File: src/rtl/pipeline_hazard_ctrl_if.sv
// rtl/pipeline_hazard_ctrl_if.sv - hazard controller bundle between pipeline datapath and controller
//
// Purpose: groups the pipeline-stage register numbers and control bits consumed
// by the hazard controller together with the stall/flush/forward controls it returns.
// Modports:
//   master - the pipeline datapath: drives stage info, receives controls
//   slave  - the hazard controller: receives stage info, drives controls
// Parameter CNT_W sets the width of the StallCycles performance counter.
interface pipeline_hazard_ctrl_if #(
  parameter int CNT_W = 32
);
  logic [4:0]       Rs_D, Rt_D, Rs_E, Rt_E;
  logic [4:0]       WriteReg_E, WriteReg_M, WriteReg_W;
  logic             RegWrite_E, RegWrite_M, RegWrite_W;
  logic             MemtoReg_E, PCSrc_E, MulStart_E;
  logic             StallF, StallD, StallE;
  logic             FlushD, FlushE, FlushM;
  logic [1:0]       ForwardAE, ForwardBE;
  logic             MulBusy;
  logic [CNT_W-1:0] StallCycles;

  modport master (
    output Rs_D, Rt_D, Rs_E, Rt_E, WriteReg_E, WriteReg_M, WriteReg_W,
           RegWrite_E, RegWrite_M, RegWrite_W, MemtoReg_E, PCSrc_E, MulStart_E,
    input  StallF, StallD, StallE, FlushD, FlushE, FlushM,
           ForwardAE, ForwardBE, MulBusy, StallCycles
  );

  modport slave (
    input  Rs_D, Rt_D, Rs_E, Rt_E, WriteReg_E, WriteReg_M, WriteReg_W,
           RegWrite_E, RegWrite_M, RegWrite_W, MemtoReg_E, PCSrc_E, MulStart_E,
    output StallF, StallD, StallE, FlushD, FlushE, FlushM,
           ForwardAE, ForwardBE, MulBusy, StallCycles
  );
endinterface

File: src/rtl/pipeline_hazard_ctrl.sv
// rtl/pipeline_hazard_ctrl.sv - 5-stage MIPS hazard controller: forwarding, stalls, flushes, multiply hold
//
// Purpose: resolves load-use stalls and taken-branch flushes, selects Execute-stage
// forwarding sources, holds a multi-cycle multiply in Execute with a RUN/BUSY FSM
// and counts cycles in which the PC was held.
// Ports:
//   clk    - pipeline clock, rising edge
//   reset  - synchronous, active-high reset
//   hz     - slave side of pipeline_hazard_ctrl_if (stage info in, controls out)
// Parameters:
//   MUL_CYCLES - cycles a multiply occupies Execute (1 = no stall)
//   CNT_W      - width of the wrapping StallCycles counter
module pipeline_hazard_ctrl #(
  parameter int MUL_CYCLES = 4,
  parameter int CNT_W      = 32
) (
  input  logic                   clk,
  input  logic                   reset,
  pipeline_hazard_ctrl_if.slave  hz
);

  // Counter needs to hold MUL_CYCLES-2; keep at least one bit for the degenerate cases.
  localparam int            CW        = (MUL_CYCLES > 2) ? $clog2(MUL_CYCLES) : 1;
  localparam bit            MUL_MULTI = (MUL_CYCLES > 1);
  localparam logic [CW-1:0] CNT_INIT  = MUL_MULTI ? CW'(MUL_CYCLES - 2) : '0;

  typedef enum logic {RUN, BUSY} state_t;

  state_t           state, state_nxt;
  logic [CW-1:0]    cnt, cnt_nxt;
  logic [CNT_W-1:0] stall_cycles;
  logic             mulstall, lwstall;
  logic             stall_f, stall_d, stall_e;
  logic             flush_d, flush_e, flush_m;
  logic [1:0]       fwd_a, fwd_b;

  // The Execute destination is not needed by this controller; it is kept in the
  // bundle so the datapath wiring stays uniform across stages.
  logic unused_write_reg_e;
  assign unused_write_reg_e = ^hz.WriteReg_E;

  function automatic logic [1:0] fwd_sel(
    input logic [4:0] src,
    input logic       rw_m, input logic [4:0] wr_m,
    input logic       rw_w, input logic [4:0] wr_w
  );
    if (rw_m && wr_m != 5'd0 && wr_m == src)      return 2'b10;
    else if (rw_w && wr_w != 5'd0 && wr_w == src) return 2'b01;
    else                                          return 2'b00;
  endfunction

  always_ff @(posedge clk) begin
    if (reset) begin
      state <= RUN;
      cnt   <= '0;
    end else begin
      state <= state_nxt;
      cnt   <= cnt_nxt;
    end
  end

  // RUN cycle that sees the multiply plus the non-zero BUSY cycles are stalled;
  // the BUSY cnt==0 cycle lets the multiply advance, giving MUL_CYCLES in Execute.
  always_comb begin
    state_nxt = state;
    cnt_nxt   = cnt;
    mulstall  = 1'b0;
    case (state)
      RUN: begin
        if (hz.MulStart_E && MUL_MULTI) begin
          state_nxt = BUSY;
          cnt_nxt   = CNT_INIT;
          mulstall  = 1'b1;
        end
      end
      BUSY: begin
        if (cnt != '0) begin
          cnt_nxt  = cnt - CW'(1);
          mulstall = 1'b1;
        end else begin
          state_nxt = RUN;
        end
      end
      default: state_nxt = RUN;
    endcase
  end

  assign lwstall = hz.MemtoReg_E && hz.RegWrite_E && hz.Rt_E != 5'd0 &&
                   (hz.Rt_E == hz.Rs_D || hz.Rt_E == hz.Rt_D);

  always_comb begin
    stall_f = 1'b0;
    stall_d = 1'b0;
    stall_e = 1'b0;
    flush_d = 1'b0;
    flush_e = 1'b0;
    flush_m = 1'b0;
    fwd_a   = 2'b00;
    fwd_b   = 2'b00;
    if (reset) begin
      flush_d = 1'b1;
      flush_e = 1'b1;
      flush_m = 1'b1;
    end else begin
      fwd_a = fwd_sel(hz.Rs_E, hz.RegWrite_M, hz.WriteReg_M, hz.RegWrite_W, hz.WriteReg_W);
      fwd_b = fwd_sel(hz.Rt_E, hz.RegWrite_M, hz.WriteReg_M, hz.RegWrite_W, hz.WriteReg_W);
      if (mulstall) begin
        // Freeze everything up to Execute; Memory receives bubbles meanwhile.
        stall_f = 1'b1;
        stall_d = 1'b1;
        stall_e = 1'b1;
        flush_m = 1'b1;
      end else if (hz.PCSrc_E) begin
        // Taken branch squashes the load-dependent instruction, so no stall needed.
        flush_d = 1'b1;
        flush_e = 1'b1;
      end else if (lwstall) begin
        stall_f = 1'b1;
        stall_d = 1'b1;
        flush_e = 1'b1;
      end
    end
  end

  always_ff @(posedge clk) begin
    if (reset)        stall_cycles <= '0;
    else if (stall_f) stall_cycles <= stall_cycles + CNT_W'(1);
  end

  assign hz.StallF      = stall_f;
  assign hz.StallD      = stall_d;
  assign hz.StallE      = stall_e;
  assign hz.FlushD      = flush_d;
  assign hz.FlushE      = flush_e;
  assign hz.FlushM      = flush_m;
  assign hz.ForwardAE   = fwd_a;
  assign hz.ForwardBE   = fwd_b;
  assign hz.MulBusy     = (state == BUSY) && !reset;
  assign hz.StallCycles = stall_cycles;

endmodule

File: src/flat_wrapper.sv
// flat-port wrapper written by rule: the top's interface ports become plain ports
module pipeline_hazard_ctrl_flat 
#(
  parameter int MUL_CYCLES = 4,
  parameter int CNT_W      = 32
)
  (clk, reset, hz_Rs_D, hz_Rt_D, hz_Rs_E, hz_Rt_E, hz_WriteReg_E, hz_WriteReg_M, hz_WriteReg_W, hz_RegWrite_E, hz_RegWrite_M, hz_RegWrite_W, hz_MemtoReg_E, hz_PCSrc_E, hz_MulStart_E, hz_StallF, hz_StallD, hz_StallE, hz_FlushD, hz_FlushE, hz_FlushM, hz_ForwardAE, hz_ForwardBE, hz_MulBusy, hz_StallCycles);
  pipeline_hazard_ctrl_if #(.CNT_W(CNT_W)) hz_i ();
  input  logic clk;
  input  logic reset;
  input wire logic [$bits(hz_i.Rs_D)-1:0] hz_Rs_D;
  input wire logic [$bits(hz_i.Rt_D)-1:0] hz_Rt_D;
  input wire logic [$bits(hz_i.Rs_E)-1:0] hz_Rs_E;
  input wire logic [$bits(hz_i.Rt_E)-1:0] hz_Rt_E;
  input wire logic [$bits(hz_i.WriteReg_E)-1:0] hz_WriteReg_E;
  input wire logic [$bits(hz_i.WriteReg_M)-1:0] hz_WriteReg_M;
  input wire logic [$bits(hz_i.WriteReg_W)-1:0] hz_WriteReg_W;
  input wire logic [$bits(hz_i.RegWrite_E)-1:0] hz_RegWrite_E;
  input wire logic [$bits(hz_i.RegWrite_M)-1:0] hz_RegWrite_M;
  input wire logic [$bits(hz_i.RegWrite_W)-1:0] hz_RegWrite_W;
  input wire logic [$bits(hz_i.MemtoReg_E)-1:0] hz_MemtoReg_E;
  input wire logic [$bits(hz_i.PCSrc_E)-1:0] hz_PCSrc_E;
  input wire logic [$bits(hz_i.MulStart_E)-1:0] hz_MulStart_E;
  output wire logic [$bits(hz_i.StallF)-1:0] hz_StallF;
  output wire logic [$bits(hz_i.StallD)-1:0] hz_StallD;
  output wire logic [$bits(hz_i.StallE)-1:0] hz_StallE;
  output wire logic [$bits(hz_i.FlushD)-1:0] hz_FlushD;
  output wire logic [$bits(hz_i.FlushE)-1:0] hz_FlushE;
  output wire logic [$bits(hz_i.FlushM)-1:0] hz_FlushM;
  output wire logic [$bits(hz_i.ForwardAE)-1:0] hz_ForwardAE;
  output wire logic [$bits(hz_i.ForwardBE)-1:0] hz_ForwardBE;
  output wire logic [$bits(hz_i.MulBusy)-1:0] hz_MulBusy;
  output wire logic [$bits(hz_i.StallCycles)-1:0] hz_StallCycles;
  assign hz_i.Rs_D = hz_Rs_D;
  assign hz_i.Rt_D = hz_Rt_D;
  assign hz_i.Rs_E = hz_Rs_E;
  assign hz_i.Rt_E = hz_Rt_E;
  assign hz_i.WriteReg_E = hz_WriteReg_E;
  assign hz_i.WriteReg_M = hz_WriteReg_M;
  assign hz_i.WriteReg_W = hz_WriteReg_W;
  assign hz_i.RegWrite_E = hz_RegWrite_E;
  assign hz_i.RegWrite_M = hz_RegWrite_M;
  assign hz_i.RegWrite_W = hz_RegWrite_W;
  assign hz_i.MemtoReg_E = hz_MemtoReg_E;
  assign hz_i.PCSrc_E = hz_PCSrc_E;
  assign hz_i.MulStart_E = hz_MulStart_E;
  assign hz_StallF = hz_i.StallF;
  assign hz_StallD = hz_i.StallD;
  assign hz_StallE = hz_i.StallE;
  assign hz_FlushD = hz_i.FlushD;
  assign hz_FlushE = hz_i.FlushE;
  assign hz_FlushM = hz_i.FlushM;
  assign hz_ForwardAE = hz_i.ForwardAE;
  assign hz_ForwardBE = hz_i.ForwardBE;
  assign hz_MulBusy = hz_i.MulBusy;
  assign hz_StallCycles = hz_i.StallCycles;
  pipeline_hazard_ctrl #(.MUL_CYCLES(MUL_CYCLES), .CNT_W(CNT_W)) u_core (.clk(clk), .reset(reset), .hz(hz_i));
endmodule
File: config.mk
export PLATFORM = asap7
export DESIGN_NAME = pipeline_hazard_ctrl_flat
export DESIGN_NICKNAME = d
export VERILOG_FILES = /design/src/rtl/pipeline_hazard_ctrl_if.sv /design/src/rtl/pipeline_hazard_ctrl.sv /design/src/flat_wrapper.sv
export SDC_FILE = /design/constraint.sdc
export NUM_CORES = 1
export LEC_CHECK = 0
export BUFFER_PORTS_ARGS = -buffer_cell BUFx3_ASAP7_75t_R
export CELL_PAD_IN_SITES_DETAIL_PLACEMENT = 1
export CELL_PAD_IN_SITES_GLOBAL_PLACEMENT = 2
export CORE_MARGIN = 1.5
export CORE_UTILIZATION = 32
export CORNER = BC
export CTS_CLUSTER_DIAMETER = 25
export DETAILED_ROUTE_END_ITERATION = 12
export PLACE_DENSITY_LB_ADDON = 0.1
export SLEW_MARGIN = 10
export SYNTH_ARGS = -nofsm -noshare
export SYNTH_HDL_FRONTEND = slang
export SYNTH_SLANG_ARGS = --single-unit
File: constraint.sdc
# times in ps, capacitances in fF
create_clock -name clk -period 290 [get_ports clk]
set_clock_uncertainty 15 [all_clocks]
set_input_delay 14.5 -clock clk [delete_from_list [all_inputs] [get_ports clk]]
set_output_delay 14.5 -clock clk [all_outputs]
set_load 5 [all_outputs]
==> metrics.txt, run 1 <==
# TYPE chip_impl_metric gauge
chip_impl_metric{name="async_set_or_reset_flop_fraction_in_the_synthesized_netlist",unit="%"} 0
chip_impl_metric{name="fin_nets",unit=""} 397
chip_impl_metric{name="min_period_over_period",unit="%"} 94.2
chip_impl_metric{name="slew-limit-headroom",unit="%"} 79.2
chip_impl_metric{name="drt_wl_total",unit="um"} 867
chip_impl_metric{name="num_rows",unit=""} 37
chip_impl_info{name="criticalPathCategory",value="register to primary output"} 1
chip_impl_metric{name="crit_path_max_fanout",unit=""} 15
chip_impl_metric{name="grt_max_degree",unit=""} 27
chip_impl_info{name="rsz0062_at_grt",value="false"} 1
chip_impl_metric{name="synth_sequential_area_ratio",unit="%"} 30.4
chip_impl_metric{name="critical_path_arrival",unit="ps"} 244
chip_impl_metric{name="clk-insertion-delay-late",unit="ps"} 39
chip_impl_metric{name="grt_pass1_vias",unit=""} 2794
chip_impl_info{name="netlist.top_cell.by_area",value="DFFHQNx1"} 1
chip_impl_info{name="synthTopCellsByArea",value="DFFHQNx1, XNOR2x2, INVx1, XOR2x2, OR3x1"} 1
chip_impl_info{name="slowest_stage",value="AO211x2"} 1
chip_impl_metric{name="port_buffers",unit=""} 80
chip_impl_info{name="clk_root_buffer_cell",value="BUFx2"} 1
chip_impl_metric{name="syn_nets",unit=""} 311
chip_impl_metric{name="dp_cells",unit=""} 416
chip_impl_metric{name="core-area",unit="sq um"} 102
chip_impl_metric{name="mean_syn_cell_area",unit="sq um"} 0.125
chip_impl_metric{name="final-setup-viol-count",unit=""} 0
chip_impl_metric{name="grt_first_pass_wirelength",unit="um"} 1380
chip_impl_metric{name="antenna_left",unit=""} 0
chip_impl_metric{name="die_width",unit="um"} 13.2
chip_impl_info{name="status",value="finished clean"} 1
chip_impl_metric{name="diodes",unit=""} 0
chip_impl_info{name="tritoncts_clock_tree",value="done"} 1
chip_impl_metric{name="first_pass_iters",unit=""} 2
chip_impl_metric{name="timing.critical_path.required",unit="ps"} 261
chip_impl_metric{name="tightest_slew",unit="ps"} 66.7
chip_impl_info{name="yosys_most_used_dff",value="DFFHQNx1"} 1
chip_impl_metric{name="final_cell_count_no_fill",unit=""} 429
chip_impl_metric{name="final_max_slew_viol_count",unit=""} 0
chip_impl_metric{name="die_h",unit="um"} 13.2
chip_impl_metric{name="critPathMaxStageDelay",unit="ps"} 47
chip_impl_info{name="path_delay_family",value="buffers and inverters"} 1
chip_impl_metric{name="worst_setup_hold_path_clk_slew",unit="ps"} 24
chip_impl_metric{name="power_density",unit="mW/mm^2"} 9090
chip_impl_metric{name="initial_cell_density_of_the_core",unit="%"} 32.9
chip_impl_info{name="crit_path_end_kind",value="primary output"} 1
chip_impl_metric{name="iteration_0_drc_count_of_the_detailed_router",unit=""} 78
chip_impl_metric{name="clock_sink_count",unit=""} 35
chip_impl_info{name="path_cells",value="INVx1 -> AND3x1 -> OR3x1 -> AO211x2 -> INVx2 -> BUFx3"} 1
chip_impl_metric{name="dr_total_vias",unit=""} 2796
chip_impl_metric{name="max_cap_violations",unit=""} 0
chip_impl_metric{name="cts_made_buffers",unit=""} 5
chip_impl_metric{name="groute.usage.overall",unit="%"} 5.94
chip_impl_metric{name="leakage",unit="uW"} 0.0294
chip_impl_metric{name="synth_cell_types",unit=""} 31
chip_impl_metric{name="worst_ir_drop_vdd",unit="uV"} 3700
chip_impl_metric{name="post-route-drc-count",unit=""} 0
chip_impl_metric{name="synthesis.yosys.warnings",unit=""} 1
chip_impl_metric{name="die_area",unit="sq um"} 175
chip_impl_metric{name="h-tree-depth",unit=""} 2
chip_impl_metric{name="clock.fmax",unit="MHz"} 3660
chip_impl_metric{name="pin_count",unit=""} 86
chip_impl_metric{name="ys_seq_elements",unit=""} 35
chip_impl_metric{name="worst-path-buf-inv",unit=""} 3
chip_impl_metric{name="hold_viol_final",unit=""} 0
chip_impl_metric{name="synth.top_cell.area_share",unit="%"} 30.4
chip_impl_metric{name="remaining_global_route_overflow",unit=""} 0
chip_impl_info{name="timing.critical_path.from_type",value="register"} 1
chip_impl_info{name="hold_path.class",value="primary input to register"} 1
chip_impl_metric{name="netlist_area",unit="sq um"} 33.6
chip_impl_metric{name="area.growth.synth_to_final",unit="%"} 29.3
chip_impl_metric{name="post_synth_inst_count",unit=""} 268
chip_impl_metric{name="timing.setup.tns",unit="ps"} 0
chip_impl_metric{name="period_needed",unit="ps"} 273
chip_impl_metric{name="wl_per_cell",unit="um"} 2.02
chip_impl_metric{name="finalWeightedCongestion",unit=""} 0.519
chip_impl_metric{name="place_hpwl",unit="um"} 680
chip_impl_metric{name="layout-drive-gt1-share",unit="%"} 46.8
chip_impl_metric{name="post_drt_via_cell_ratio",unit=""} 6.52
chip_impl_metric{name="clk_path_buf_depth",unit=""} 2
-- layer usage --
metal,global-route usage (%),vias up,wire length [um]
M7,0,-,0
M6,0,0,0
M5,2.82,0,61
M4,2.45,60,65
M3,10.5,140,363
M2,13.6,1484,378
M1,-,1112,-
-- metrics by stage --
| step | setup WS, ps | power [uW] | utilization (%) | cell area, sq um | hold WS (ps) |
|---|---|---|---|---|---|
| 2_1_floorplan | 49.5 | 251 | - | 33.6 | 2.57 |
| 3_3_place_gp | 44.2 | 282 | 41.5 | 42.3 | 12.3 |
| 3_5_place_dp | 43.6 | 282 | 41.5 | 42.3 | 12.9 |
| 4_1_cts | 15.7 | 397 | 42.6 | 43.4 | 2.64 |
| 5_1_grt | 4.27 | 406 | 42.6 | 43.4 | 3.06 |
| 6_report | 16.9 | 395 | 42.6 | 43.4 | 3.53 |
-- cell usage after synthesis (3+ instances only) --
library cell	instances
AND2x2	3
AND3x1	17
AND4x1	5
AND5x1	5
AO21x1	14
AOI211x1	3
AOI21x1	4
AOI221x1	3
BUFx2	8
DFFHQNx1	35
INVx1	40
NAND2x1	6
NOR2x1	12
OA211x2	8
OA21x2	11
OAI21x1	7
OR2x2	7
OR3x1	18
OR4x1	9
OR5x1	9
XNOR2x2	21
XOR2x2	10
-- power breakdown --
part           internal (uW)  leakage [uW]  switching (uW)
Clock                   55.3      0.000533            64.1
Combinational           51.9        0.0231            38.2
Sequential               183       0.00576            2.24
Total                    290        0.0294             105
-- cell type report --
cell class                 count  area (sq um)
fill                         675          58.5
tap                           74          2.16
inverter                      41          1.81
sequential                    35          10.2
clock buffer                   8         0.744
timing repair buffer          89          7.71
multi-input combinational    182          20.8
-- final timing paths --
| path | start | end | slack [ps] | depth (start not counted) |
|---|---|---|---|---|
| hold reg to reg | u_core.hz.StallCycles[28] | u_core.hz.StallCycles[28] | 25 | 1 |
| hold / removal | reset | u_core.state | 4 | 4 |
| setup / recovery | u_core.state | hz_StallD | 17 | 6 |
| setup reg to reg | u_core.state | u_core.hz.StallCycles[10] | 45 | 6 |
-- layout by cell type, fill, tap and decap left out --
cell type and instances:
AND3x1 17, INVx2 1, OA211x2 8, AND5x1 5
BUFx2 12, OAI21x1 7, OA21x2 11, BUFx12 1
OR2x4 2, AO31x2 2, AND4x1 5, NAND2x1 6
AOI21x1 4, DFFHQNx1 35, OR3x1 18, OR4x1 9
AO21x1 14, AOI211x1 3, AO221x1 1, OR3x4 1
XOR2x2 10, OR4x2 2, BUFx3 84, AO211x2 1
XNOR2x2 21, INVx1 40, OR2x2 7, NOR2x1 12
AO22x1 1, AOI221x1 3, AND2x2 3, OR5x1 9
-- cell families after synthesis --
kind of cell / after synthesis / share of synthesized area, %
flip-flops: 35 / 30.4
XOR/XNOR: 31 / 14.8
buffers and inverters: 51 / 7.64
AO/OA/AOI/OAI: 55 / 19.9
AND/OR/NAND/NOR: 96 / 27.3
-- flip-flops by register name, summed over array words and instances, names as in the netlist --
register,flops
u_core.cnt,2
u_core.hz.StallCycles,32
u_core.state,1
-- what timing repair did --
item / in CTS / in global routing
setup buffers: 0 / 0
hold endpoints to repair: 5 / 0
hold buffers: 5 / 0
gates resized for setup: 0 / 0
-- worst register-to-register path, stage by stage, from the launching register on --
cell	delay (ps)
DFFHQNx1	47
INVx1	19
NOR2x1	18
OR3x1	35
AO221x1	49
OR3x4	46
AOI21x1	9
Note: power is estimated with default switching activity, not from simulation.
==> run 2, diff against run 1 <==
==> constraint.sdc (replaced) <==
# times in ps, capacitances in fF
create_clock -name clk -period 290 [get_ports clk]
set_clock_uncertainty 15 [all_clocks]
set_input_delay 43.5 -clock clk [delete_from_list [all_inputs] [get_ports clk]]
set_output_delay 43.5 -clock clk [all_outputs]
set_load 5 [all_outputs]
==> run 2 against run 1 <==
  * Sequential power about the same
  * Highest routed layer unchanged
  * First-iteration DRC count down 45%
  * Utilization up 0.10 points
  * Critical path depth unchanged
==> metrics.txt, run 2 (synthesis gave the netlist of run 1 again) <==
# TYPE chip_impl_metric gauge
chip_impl_metric{name="timing.critical_path.required",unit="ps"} 232
chip_impl_metric{name="crit_path_max_fanout",unit=""} 7
chip_impl_metric{name="power.share.clock",unit="%"} 29.8
chip_impl_metric{name="first_pass_iters",unit=""} 3
chip_impl_metric{name="cts.hold.buffers_added",unit=""} 0
chip_impl_metric{name="period_needed",unit="ps"} 273
chip_impl_info{name="worst_r2r_endpoint",value="u_core.hz.StallCycles[25]"} 1
chip_impl_info{name="criticalPathCategory",value="register to primary output"} 1
chip_impl_metric{name="grt_max_degree",unit=""} 27
chip_impl_metric{name="antenna_left",unit=""} 0
chip_impl_metric{name="worst-path-stages",unit=""} 6
chip_impl_info{name="status",value="finished clean"} 1
chip_impl_metric{name="dp_cells",unit=""} 417
chip_impl_metric{name="pin_count",unit=""} 86
chip_impl_metric{name="multiInputGateArea",unit="sq um"} 20.8
chip_impl_info{name="crit_path_end_kind",value="primary output"} 1
chip_impl_metric{name="wl_per_cell",unit="um"} 2.01
chip_impl_info{name="slowest_stage",value="DFFHQNx1"} 1
chip_impl_info{name="setup.worst_path.end",value="hz_StallF"} 1
chip_impl_metric{name="cts_made_buffers",unit=""} 5
chip_impl_info{name="most-common-layout-cells",value="BUFx3, INVx1, DFFHQNx1"} 1
chip_impl_metric{name="initial_cell_density_of_the_core",unit="%"} 32.9
chip_impl_metric{name="post_drt_via_cell_ratio",unit=""} 6.48
chip_impl_metric{name="switching_power",unit="uW"} 103
chip_impl_metric{name="num_rows",unit=""} 37
chip_impl_metric{name="die_h",unit="um"} 13.2
chip_impl_metric{name="switching_power_share_of_the_total",unit="%"} 26.1
chip_impl_metric{name="final.fill_count",unit=""} 697
chip_impl_metric{name="timing.setup.tns",unit="ps"} 0
chip_impl_metric{name="clk_path_buf_depth",unit=""} 2
chip_impl_metric{name="finalWeightedCongestion",unit=""} 0.519
chip_impl_metric{name="combinationalPowerShare",unit="%"} 23.2
chip_impl_info{name="path_cells",value="INVx1 -> AND3x1 -> OR3x1 -> AO211x2 -> INVx2 -> BUFx3"} 1
chip_impl_metric{name="critical_path_arrival",unit="ps"} 215
chip_impl_metric{name="place_hpwl",unit="um"} 681
chip_impl_metric{name="internal-power",unit="uW"} 291
chip_impl_metric{name="final_cell_count_no_fill",unit=""} 428
chip_impl_metric{name="sequentialPowerShare",unit="%"} 47.0
chip_impl_metric{name="layout-drive-gt1-share",unit="%"} 46.6
chip_impl_metric{name="leakage",unit="uW"} 0.0299
chip_impl_info{name="final_common_cell",value="BUFx3"} 1
chip_impl_metric{name="remaining_global_route_overflow",unit=""} 0
chip_impl_info{name="timing.critical_path.from_type",value="register"} 1
chip_impl_metric{name="grt_first_pass_wirelength",unit="um"} 1350
chip_impl_metric{name="max_cap_violations",unit=""} 0
chip_impl_metric{name="clk-insertion-delay-late",unit="ps"} 39
chip_impl_metric{name="grt_pass1_vias",unit=""} 2723
chip_impl_metric{name="min_period_over_period",unit="%"} 94.3
chip_impl_metric{name="area.growth.synth_to_final",unit="%"} 29.6
chip_impl_info{name="worst_r2r_startpoint",value="u_core.hz.StallCycles[3]"} 1
chip_impl_metric{name="iteration_0_drc_count_of_the_detailed_router",unit=""} 43
chip_impl_metric{name="drt_wl_total",unit="um"} 861
chip_impl_metric{name="final_max_slew_viol_count",unit=""} 0
chip_impl_metric{name="clock_sink_count",unit=""} 35
chip_impl_metric{name="fin_nets",unit=""} 397
chip_impl_metric{name="port_buffers",unit=""} 80
chip_impl_info{name="startpoint",value="u_core.state"} 1
chip_impl_metric{name="die_area",unit="sq um"} 175
chip_impl_metric{name="worst_setup_hold_path_clk_slew",unit="ps"} 24
chip_impl_metric{name="tightest_slew",unit="ps"} 65.4
chip_impl_info{name="rsz0062_at_grt",value="false"} 1
chip_impl_metric{name="hold_viol_final",unit=""} 0
chip_impl_metric{name="largest_register_ffs",unit=""} 32
chip_impl_metric{name="sequential_cell_area",unit="sq um"} 10.2
chip_impl_metric{name="slew-limit-headroom",unit="%"} 79.6
chip_impl_metric{name="die_width",unit="um"} 13.2
chip_impl_metric{name="post-route-drc-count",unit=""} 0
chip_impl_metric{name="worst-path-buf-inv",unit=""} 3
chip_impl_metric{name="final-setup-viol-count",unit=""} 0
chip_impl_metric{name="power_density",unit="mW/mm^2"} 9040
chip_impl_info{name="clk_root_buffer_cell",value="BUFx2"} 1
chip_impl_metric{name="core-area",unit="sq um"} 102
chip_impl_info{name="hold_path.class",value="primary input to register"} 1
chip_impl_metric{name="h-tree-depth",unit=""} 2
chip_impl_metric{name="rrSetupSlack",unit="ps"} 49
chip_impl_metric{name="worst_ir_drop_vdd",unit="uV"} 2340
chip_impl_metric{name="clock.fmax",unit="MHz"} 3660
chip_impl_metric{name="diodes",unit=""} 0
chip_impl_metric{name="worst-r2r-cell-count",unit=""} 6
chip_impl_metric{name="dr_total_vias",unit=""} 2773
chip_impl_metric{name="groute.usage.overall",unit="%"} 5.86
chip_impl_metric{name="post_cts_resized",unit=""} 0
chip_impl_info{name="path_delay_family",value="simple AND/OR/NAND/NOR gates"} 1
chip_impl_metric{name="critPathMaxStageDelay",unit="ps"} 41
chip_impl_info{name="tritoncts_clock_tree",value="done"} 1
## run 2: cell count changes in the layout (fill, tap and decap cells not counted), sizes merged
cell  change
BUF       -1
## run 2: area by class of cell
cell class | instances | share of cell area [%]
inverter | 41 | 4.15
sequential | 35 | 23.4
tap | 74 | 4.95
timing repair buffer | 89 | 18.0
multi-input combinational | 182 | 47.8
clock buffer | 7 | 1.64
## run 2: how the worst min path moves through the flow
| stage | slack, ps | end | startpoint | cells past startpoint |
|---|---|---|---|---|
| 2_1_floorplan | 22 | u_core.hz.StallCycles[28] | u_core.hz.StallCycles[28] | 1 |
| 3_3_place_gp | 24 | u_core.hz.StallCycles[28] | u_core.hz.StallCycles[28] | 1 |
| 3_5_place_dp | 24 | u_core.hz.StallCycles[28] | u_core.hz.StallCycles[28] | 1 |
| 4_1_cts | 2 | u_core.cnt[1] | reset | 2 |
| 5_1_grt | 2 | u_core.cnt[1] | reset | 2 |
| 6_report | 2 | u_core.cnt[1] | reset | 2 |
## run 2: per-stage QoR
stage                     total power, uW  hold WS (ps)  area, sq um  utilization (%)  worst slack [ps]
after floorplan                       251          22.3         33.6                -              49.5
after global placement                282          24.0         42.5             41.7              26.7
after detailed placement              282          24.1         42.5             41.7              27.4
after CTS                             395          1.50         43.2             42.4             0.920
after global routing                  405          2.05         43.6             42.7              8.75
final                                 394          2.50         43.6             42.7              16.6
## run 2: worst register-to-register path, stage delays in order (launching register included)
cell	delay, ps
DFFHQNx1	50
OR5x1	44
OR5x1	38
OR3x1	28
OR4x1	32
OA21x2	19
OA21x2	16
## run 2: routing by layer
layer  track usage [%]  routed length (um)  vias to the layer above
M7                   0                   0                        -
M6                   0                   0                        0
M5                2.63                  60                        0
M4                2.65                  72                       54
M3                10.3                 357                      146
M2                13.3                 369                     1462
M1                   -                   -                     1111
## run 2: power groups by stage
stage	logic [uW]	registers, uW	clock network, uW
after floorplan	58.4	193	0
after global placement	89.4	193	0
after detailed placement	89.4	193	0
after CTS	89.6	186	120
after global routing	95.2	185	124
final	91.3	185	117
## run 2: what timing repair did
action,CTS,global route
pin swaps,1,0
endpoints found under the setup margin,2,2
setup buffers,0,4
==> run 3, diff against run 2 <==
--- a/config.mk
+++ b/config.mk
@@ -9,7 +9,7 @@
 export CELL_PAD_IN_SITES_DETAIL_PLACEMENT = 1
 export CELL_PAD_IN_SITES_GLOBAL_PLACEMENT = 2
 export CORE_MARGIN = 1.5
-export CORE_UTILIZATION = 32
+export CORE_UTILIZATION = 30
 export CORNER = BC
 export CTS_CLUSTER_DIAMETER = 25
 export DETAILED_ROUTE_END_ITERATION = 12
==> run 3 against run 2 <==
  * Non-clock buffer count down 1
  * Combinational power fell by 0.9%
  * Highest routed layer unchanged
  * Global-route usage down 0.16 points
  * Setup slack lost 5.0 ps
  * Register-to-register slack worse by 6 ps
  * First-iteration DRC count rose by 23%
  * Final area is 0.54% lower
  * Total power down 6.8%
  * Critical path depth is the same
  * Die area is 5.1% higher
  * Critical endpoint is now hz_StallD
==> metrics.txt, run 3 (synthesis gave the netlist of run 1 again) <==
# TYPE chip_impl_metric gauge
chip_impl_metric{name="layout-drive-gt1-share",unit="%"} 46.5
chip_impl_metric{name="hold_viol_final",unit=""} 0
chip_impl_metric{name="wire_length_on_m4",unit="um"} 68
chip_impl_info{name="criticalPathCategory",value="register to primary output"} 1
chip_impl_info{name="worst_r2r_startpoint",value="u_core.state"} 1
chip_impl_metric{name="design_area",unit="sq um"} 43.3
chip_impl_metric{name="largest_register_ffs",unit=""} 32
chip_impl_metric{name="cts.hold.buffers_added",unit=""} 0
chip_impl_metric{name="crit_path_max_fanout",unit=""} 6
chip_impl_metric{name="post_drt_via_cell_ratio",unit=""} 6.48
chip_impl_metric{name="power.total",unit="uW"} 367
chip_impl_metric{name="diodes",unit=""} 0
chip_impl_metric{name="num_rows",unit=""} 38
chip_impl_metric{name="multiInputGateArea",unit="sq um"} 20.8
chip_impl_metric{name="max_cap_violations",unit=""} 0
chip_impl_metric{name="die_area",unit="sq um"} 184
chip_impl_info{name="path_delay_family",value="simple AND/OR/NAND/NOR gates"} 1
chip_impl_info{name="status",value="finished clean"} 1
chip_impl_metric{name="dr_total_vias",unit=""} 2781
chip_impl_metric{name="final.fill_count",unit=""} 682
chip_impl_metric{name="timing.setup.tns",unit="ps"} 0
chip_impl_metric{name="first_pass_iters",unit=""} 3
chip_impl_info{name="startpoint",value="u_core.state"} 1
chip_impl_metric{name="clk_path_buf_depth",unit=""} 2
chip_impl_info{name="routed.top_layer",value="M5"} 1
chip_impl_metric{name="drt_wl_total",unit="um"} 872
chip_impl_metric{name="initial_cell_density_of_the_core",unit="%"} 31.1
chip_impl_metric{name="remaining_global_route_overflow",unit=""} 0
chip_impl_metric{name="iteration_0_drc_count_of_the_detailed_router",unit=""} 53
chip_impl_metric{name="worst_setup_hold_path_clk_slew",unit="ps"} 21
chip_impl_metric{name="clock_sink_count",unit=""} 35
chip_impl_metric{name="port_buffers",unit=""} 80
chip_impl_info{name="slowest_stage",value="DFFHQNx1"} 1
chip_impl_metric{name="final-setup-viol-count",unit=""} 0
chip_impl_metric{name="place_hpwl",unit="um"} 703
chip_impl_metric{name="post-route-drc-count",unit=""} 0
chip_impl_info{name="tritoncts_clock_tree",value="done"} 1
chip_impl_metric{name="tightest_slew",unit="ps"} 69.1
chip_impl_info{name="rsz0062_at_grt",value="false"} 1
chip_impl_metric{name="period_needed",unit="ps"} 278
chip_impl_metric{name="power_density",unit="mW/mm^2"} 8470
chip_impl_metric{name="sequential_cell_area",unit="sq um"} 10.2
chip_impl_info{name="clk_root_buffer_cell",value="BUFx2"} 1
chip_impl_metric{name="die_h",unit="um"} 13.6
chip_impl_metric{name="wl_m2",unit="um"} 366
chip_impl_metric{name="area.growth.synth_to_final",unit="%"} 29.0
chip_impl_metric{name="rrSetupSlack",unit="ps"} 43
chip_impl_metric{name="finalWeightedCongestion",unit=""} 0.509
chip_impl_metric{name="dp_cells",unit=""} 419
chip_impl_metric{name="die_width",unit="um"} 13.6
chip_impl_metric{name="min_period_over_period",unit="%"} 96.0
chip_impl_metric{name="antenna_left",unit=""} 0
chip_impl_metric{name="critical_path_arrival",unit="ps"} 220
chip_impl_info{name="setup.worst_path.end",value="hz_StallD"} 1
chip_impl_info{name="path_cells",value="INVx1 -> AND3x1 -> OR3x1 -> AO211x2 -> INVx2 -> BUFx3"} 1
chip_impl_metric{name="detailroute.wirelength.m3",unit="um"} 371
chip_impl_metric{name="post_cts_resized",unit=""} 0
chip_impl_metric{name="core-area",unit="sq um"} 108
chip_impl_metric{name="area_post_placement",unit="sq um"} 42.5
chip_impl_metric{name="cts_made_buffers",unit=""} 5
chip_impl_metric{name="fin_nets",unit=""} 396
chip_impl_metric{name="worst-path-buf-inv",unit=""} 3
chip_impl_metric{name="clock.fmax",unit="MHz"} 3590
chip_impl_metric{name="final_cell_count_no_fill",unit=""} 429
chip_impl_info{name="crit_path_end_kind",value="primary output"} 1
chip_impl_metric{name="wl_per_cell",unit="um"} 2.03
chip_impl_metric{name="final_max_slew_viol_count",unit=""} 0
chip_impl_metric{name="grt_first_pass_wirelength",unit="um"} 1350
chip_impl_info{name="timing.critical_path.from_type",value="register"} 1
chip_impl_metric{name="worst-path-stages",unit=""} 6
chip_impl_metric{name="h-tree-depth",unit=""} 2
chip_impl_metric{name="worst-r2r-cell-count",unit=""} 6
chip_impl_info{name="hold_path.class",value="primary input to register"} 1
chip_impl_metric{name="critPathMaxStageDelay",unit="ps"} 46
chip_impl_info{name="worst_r2r_endpoint",value="u_core.hz.StallCycles[10]"} 1
chip_impl_metric{name="groute.usage.overall",unit="%"} 5.71
chip_impl_metric{name="clk-insertion-delay-late",unit="ps"} 38
chip_impl_metric{name="pin_count",unit=""} 86
chip_impl_metric{name="worst_ir_drop_vdd",unit="uV"} 2230
chip_impl_metric{name="leakage",unit="uW"} 0.0295
chip_impl_info{name="final_common_cell",value="BUFx3"} 1
chip_impl_metric{name="timing.critical_path.required",unit="ps"} 232
chip_impl_info{name="most-common-layout-cells",value="BUFx3, INVx1, DFFHQNx1"} 1
chip_impl_metric{name="grt_pass1_vias",unit=""} 2755
chip_impl_metric{name="grt_max_degree",unit=""} 27
chip_impl_metric{name="slew-limit-headroom",unit="%"} 78.4
run 3: metal layers:
| layer | up-vias | track usage (%) |
|---|---|---|
| M1 | 1109 | - |
| M2 | 1490 | 12.8 |
| M3 | 126 | 10.3 |
| M4 | 56 | 2.50 |
| M5 | 0 | 2.44 |
| M6 | 0 | 0 |
| M7 | - | 0 |
run 3: worst min path at each step:
stage,from,end,slack (ps),depth (start not counted)
2_1_floorplan,u_core.hz.StallCycles[28],u_core.hz.StallCycles[28],22,1
3_3_place_gp,u_core.hz.StallCycles[7],u_core.hz.StallCycles[7],24,1
3_5_place_dp,u_core.hz.StallCycles[28],u_core.hz.StallCycles[28],25,1
4_1_cts,hz_MulStart_E,u_core.cnt[1],2,3
5_1_grt,hz_MulStart_E,u_core.cnt[1],2,3
6_report,hz_MulStart_E,u_core.cnt[1],3,3
run 3: worst register-to-register path, stage by stage (launching register included):
cell and delay (ps):
DFFHQNx1 46, INVx1 19, NOR2x1 18, OR3x1 36, AO221x1 51, OR3x4 46
AOI21x1 9
run 3: power by group:
| group | switching (uW) | total, uW | internal, uW |
|---|---|---|---|
| Sequential | 2.21 | 186 | 183 |
| Clock | 61.2 | 90.8 | 29.6 |
| Combinational | 38.3 | 90.5 | 52.2 |
| Total | 102 | 367 | 265 |
run 3: through the flow:
stage / utilization [%] / hold WS [ps] / setup slack (ps)
after floorplan: - / 22.3 / 49.5
after global placement: 39.4 / 23.8 / 26.7
after detailed placement: 39.4 / 24.5 / 27.0
after CTS: 39.9 / 2.33 / 1.65
after global routing: 40.1 / 1.91 / 2.60
final: 40.1 / 3.26 / 11.6
run 3: timing repair:
item                                    in CTS  in global routing
setup buffers                                0                  3
endpoints found under the setup margin       2                  2
pin swaps                                    1                  0
run 3: final cells by class:
class,count,area share (%)
Tap cell,76,5.12
Clock buffer,6,1.01
Inverter,41,4.17
Multi-Input combinational cell,182,48.1
Sequential cell,35,23.6
Timing Repair Buffer,88,17.9
Clock inverter,1,0.168
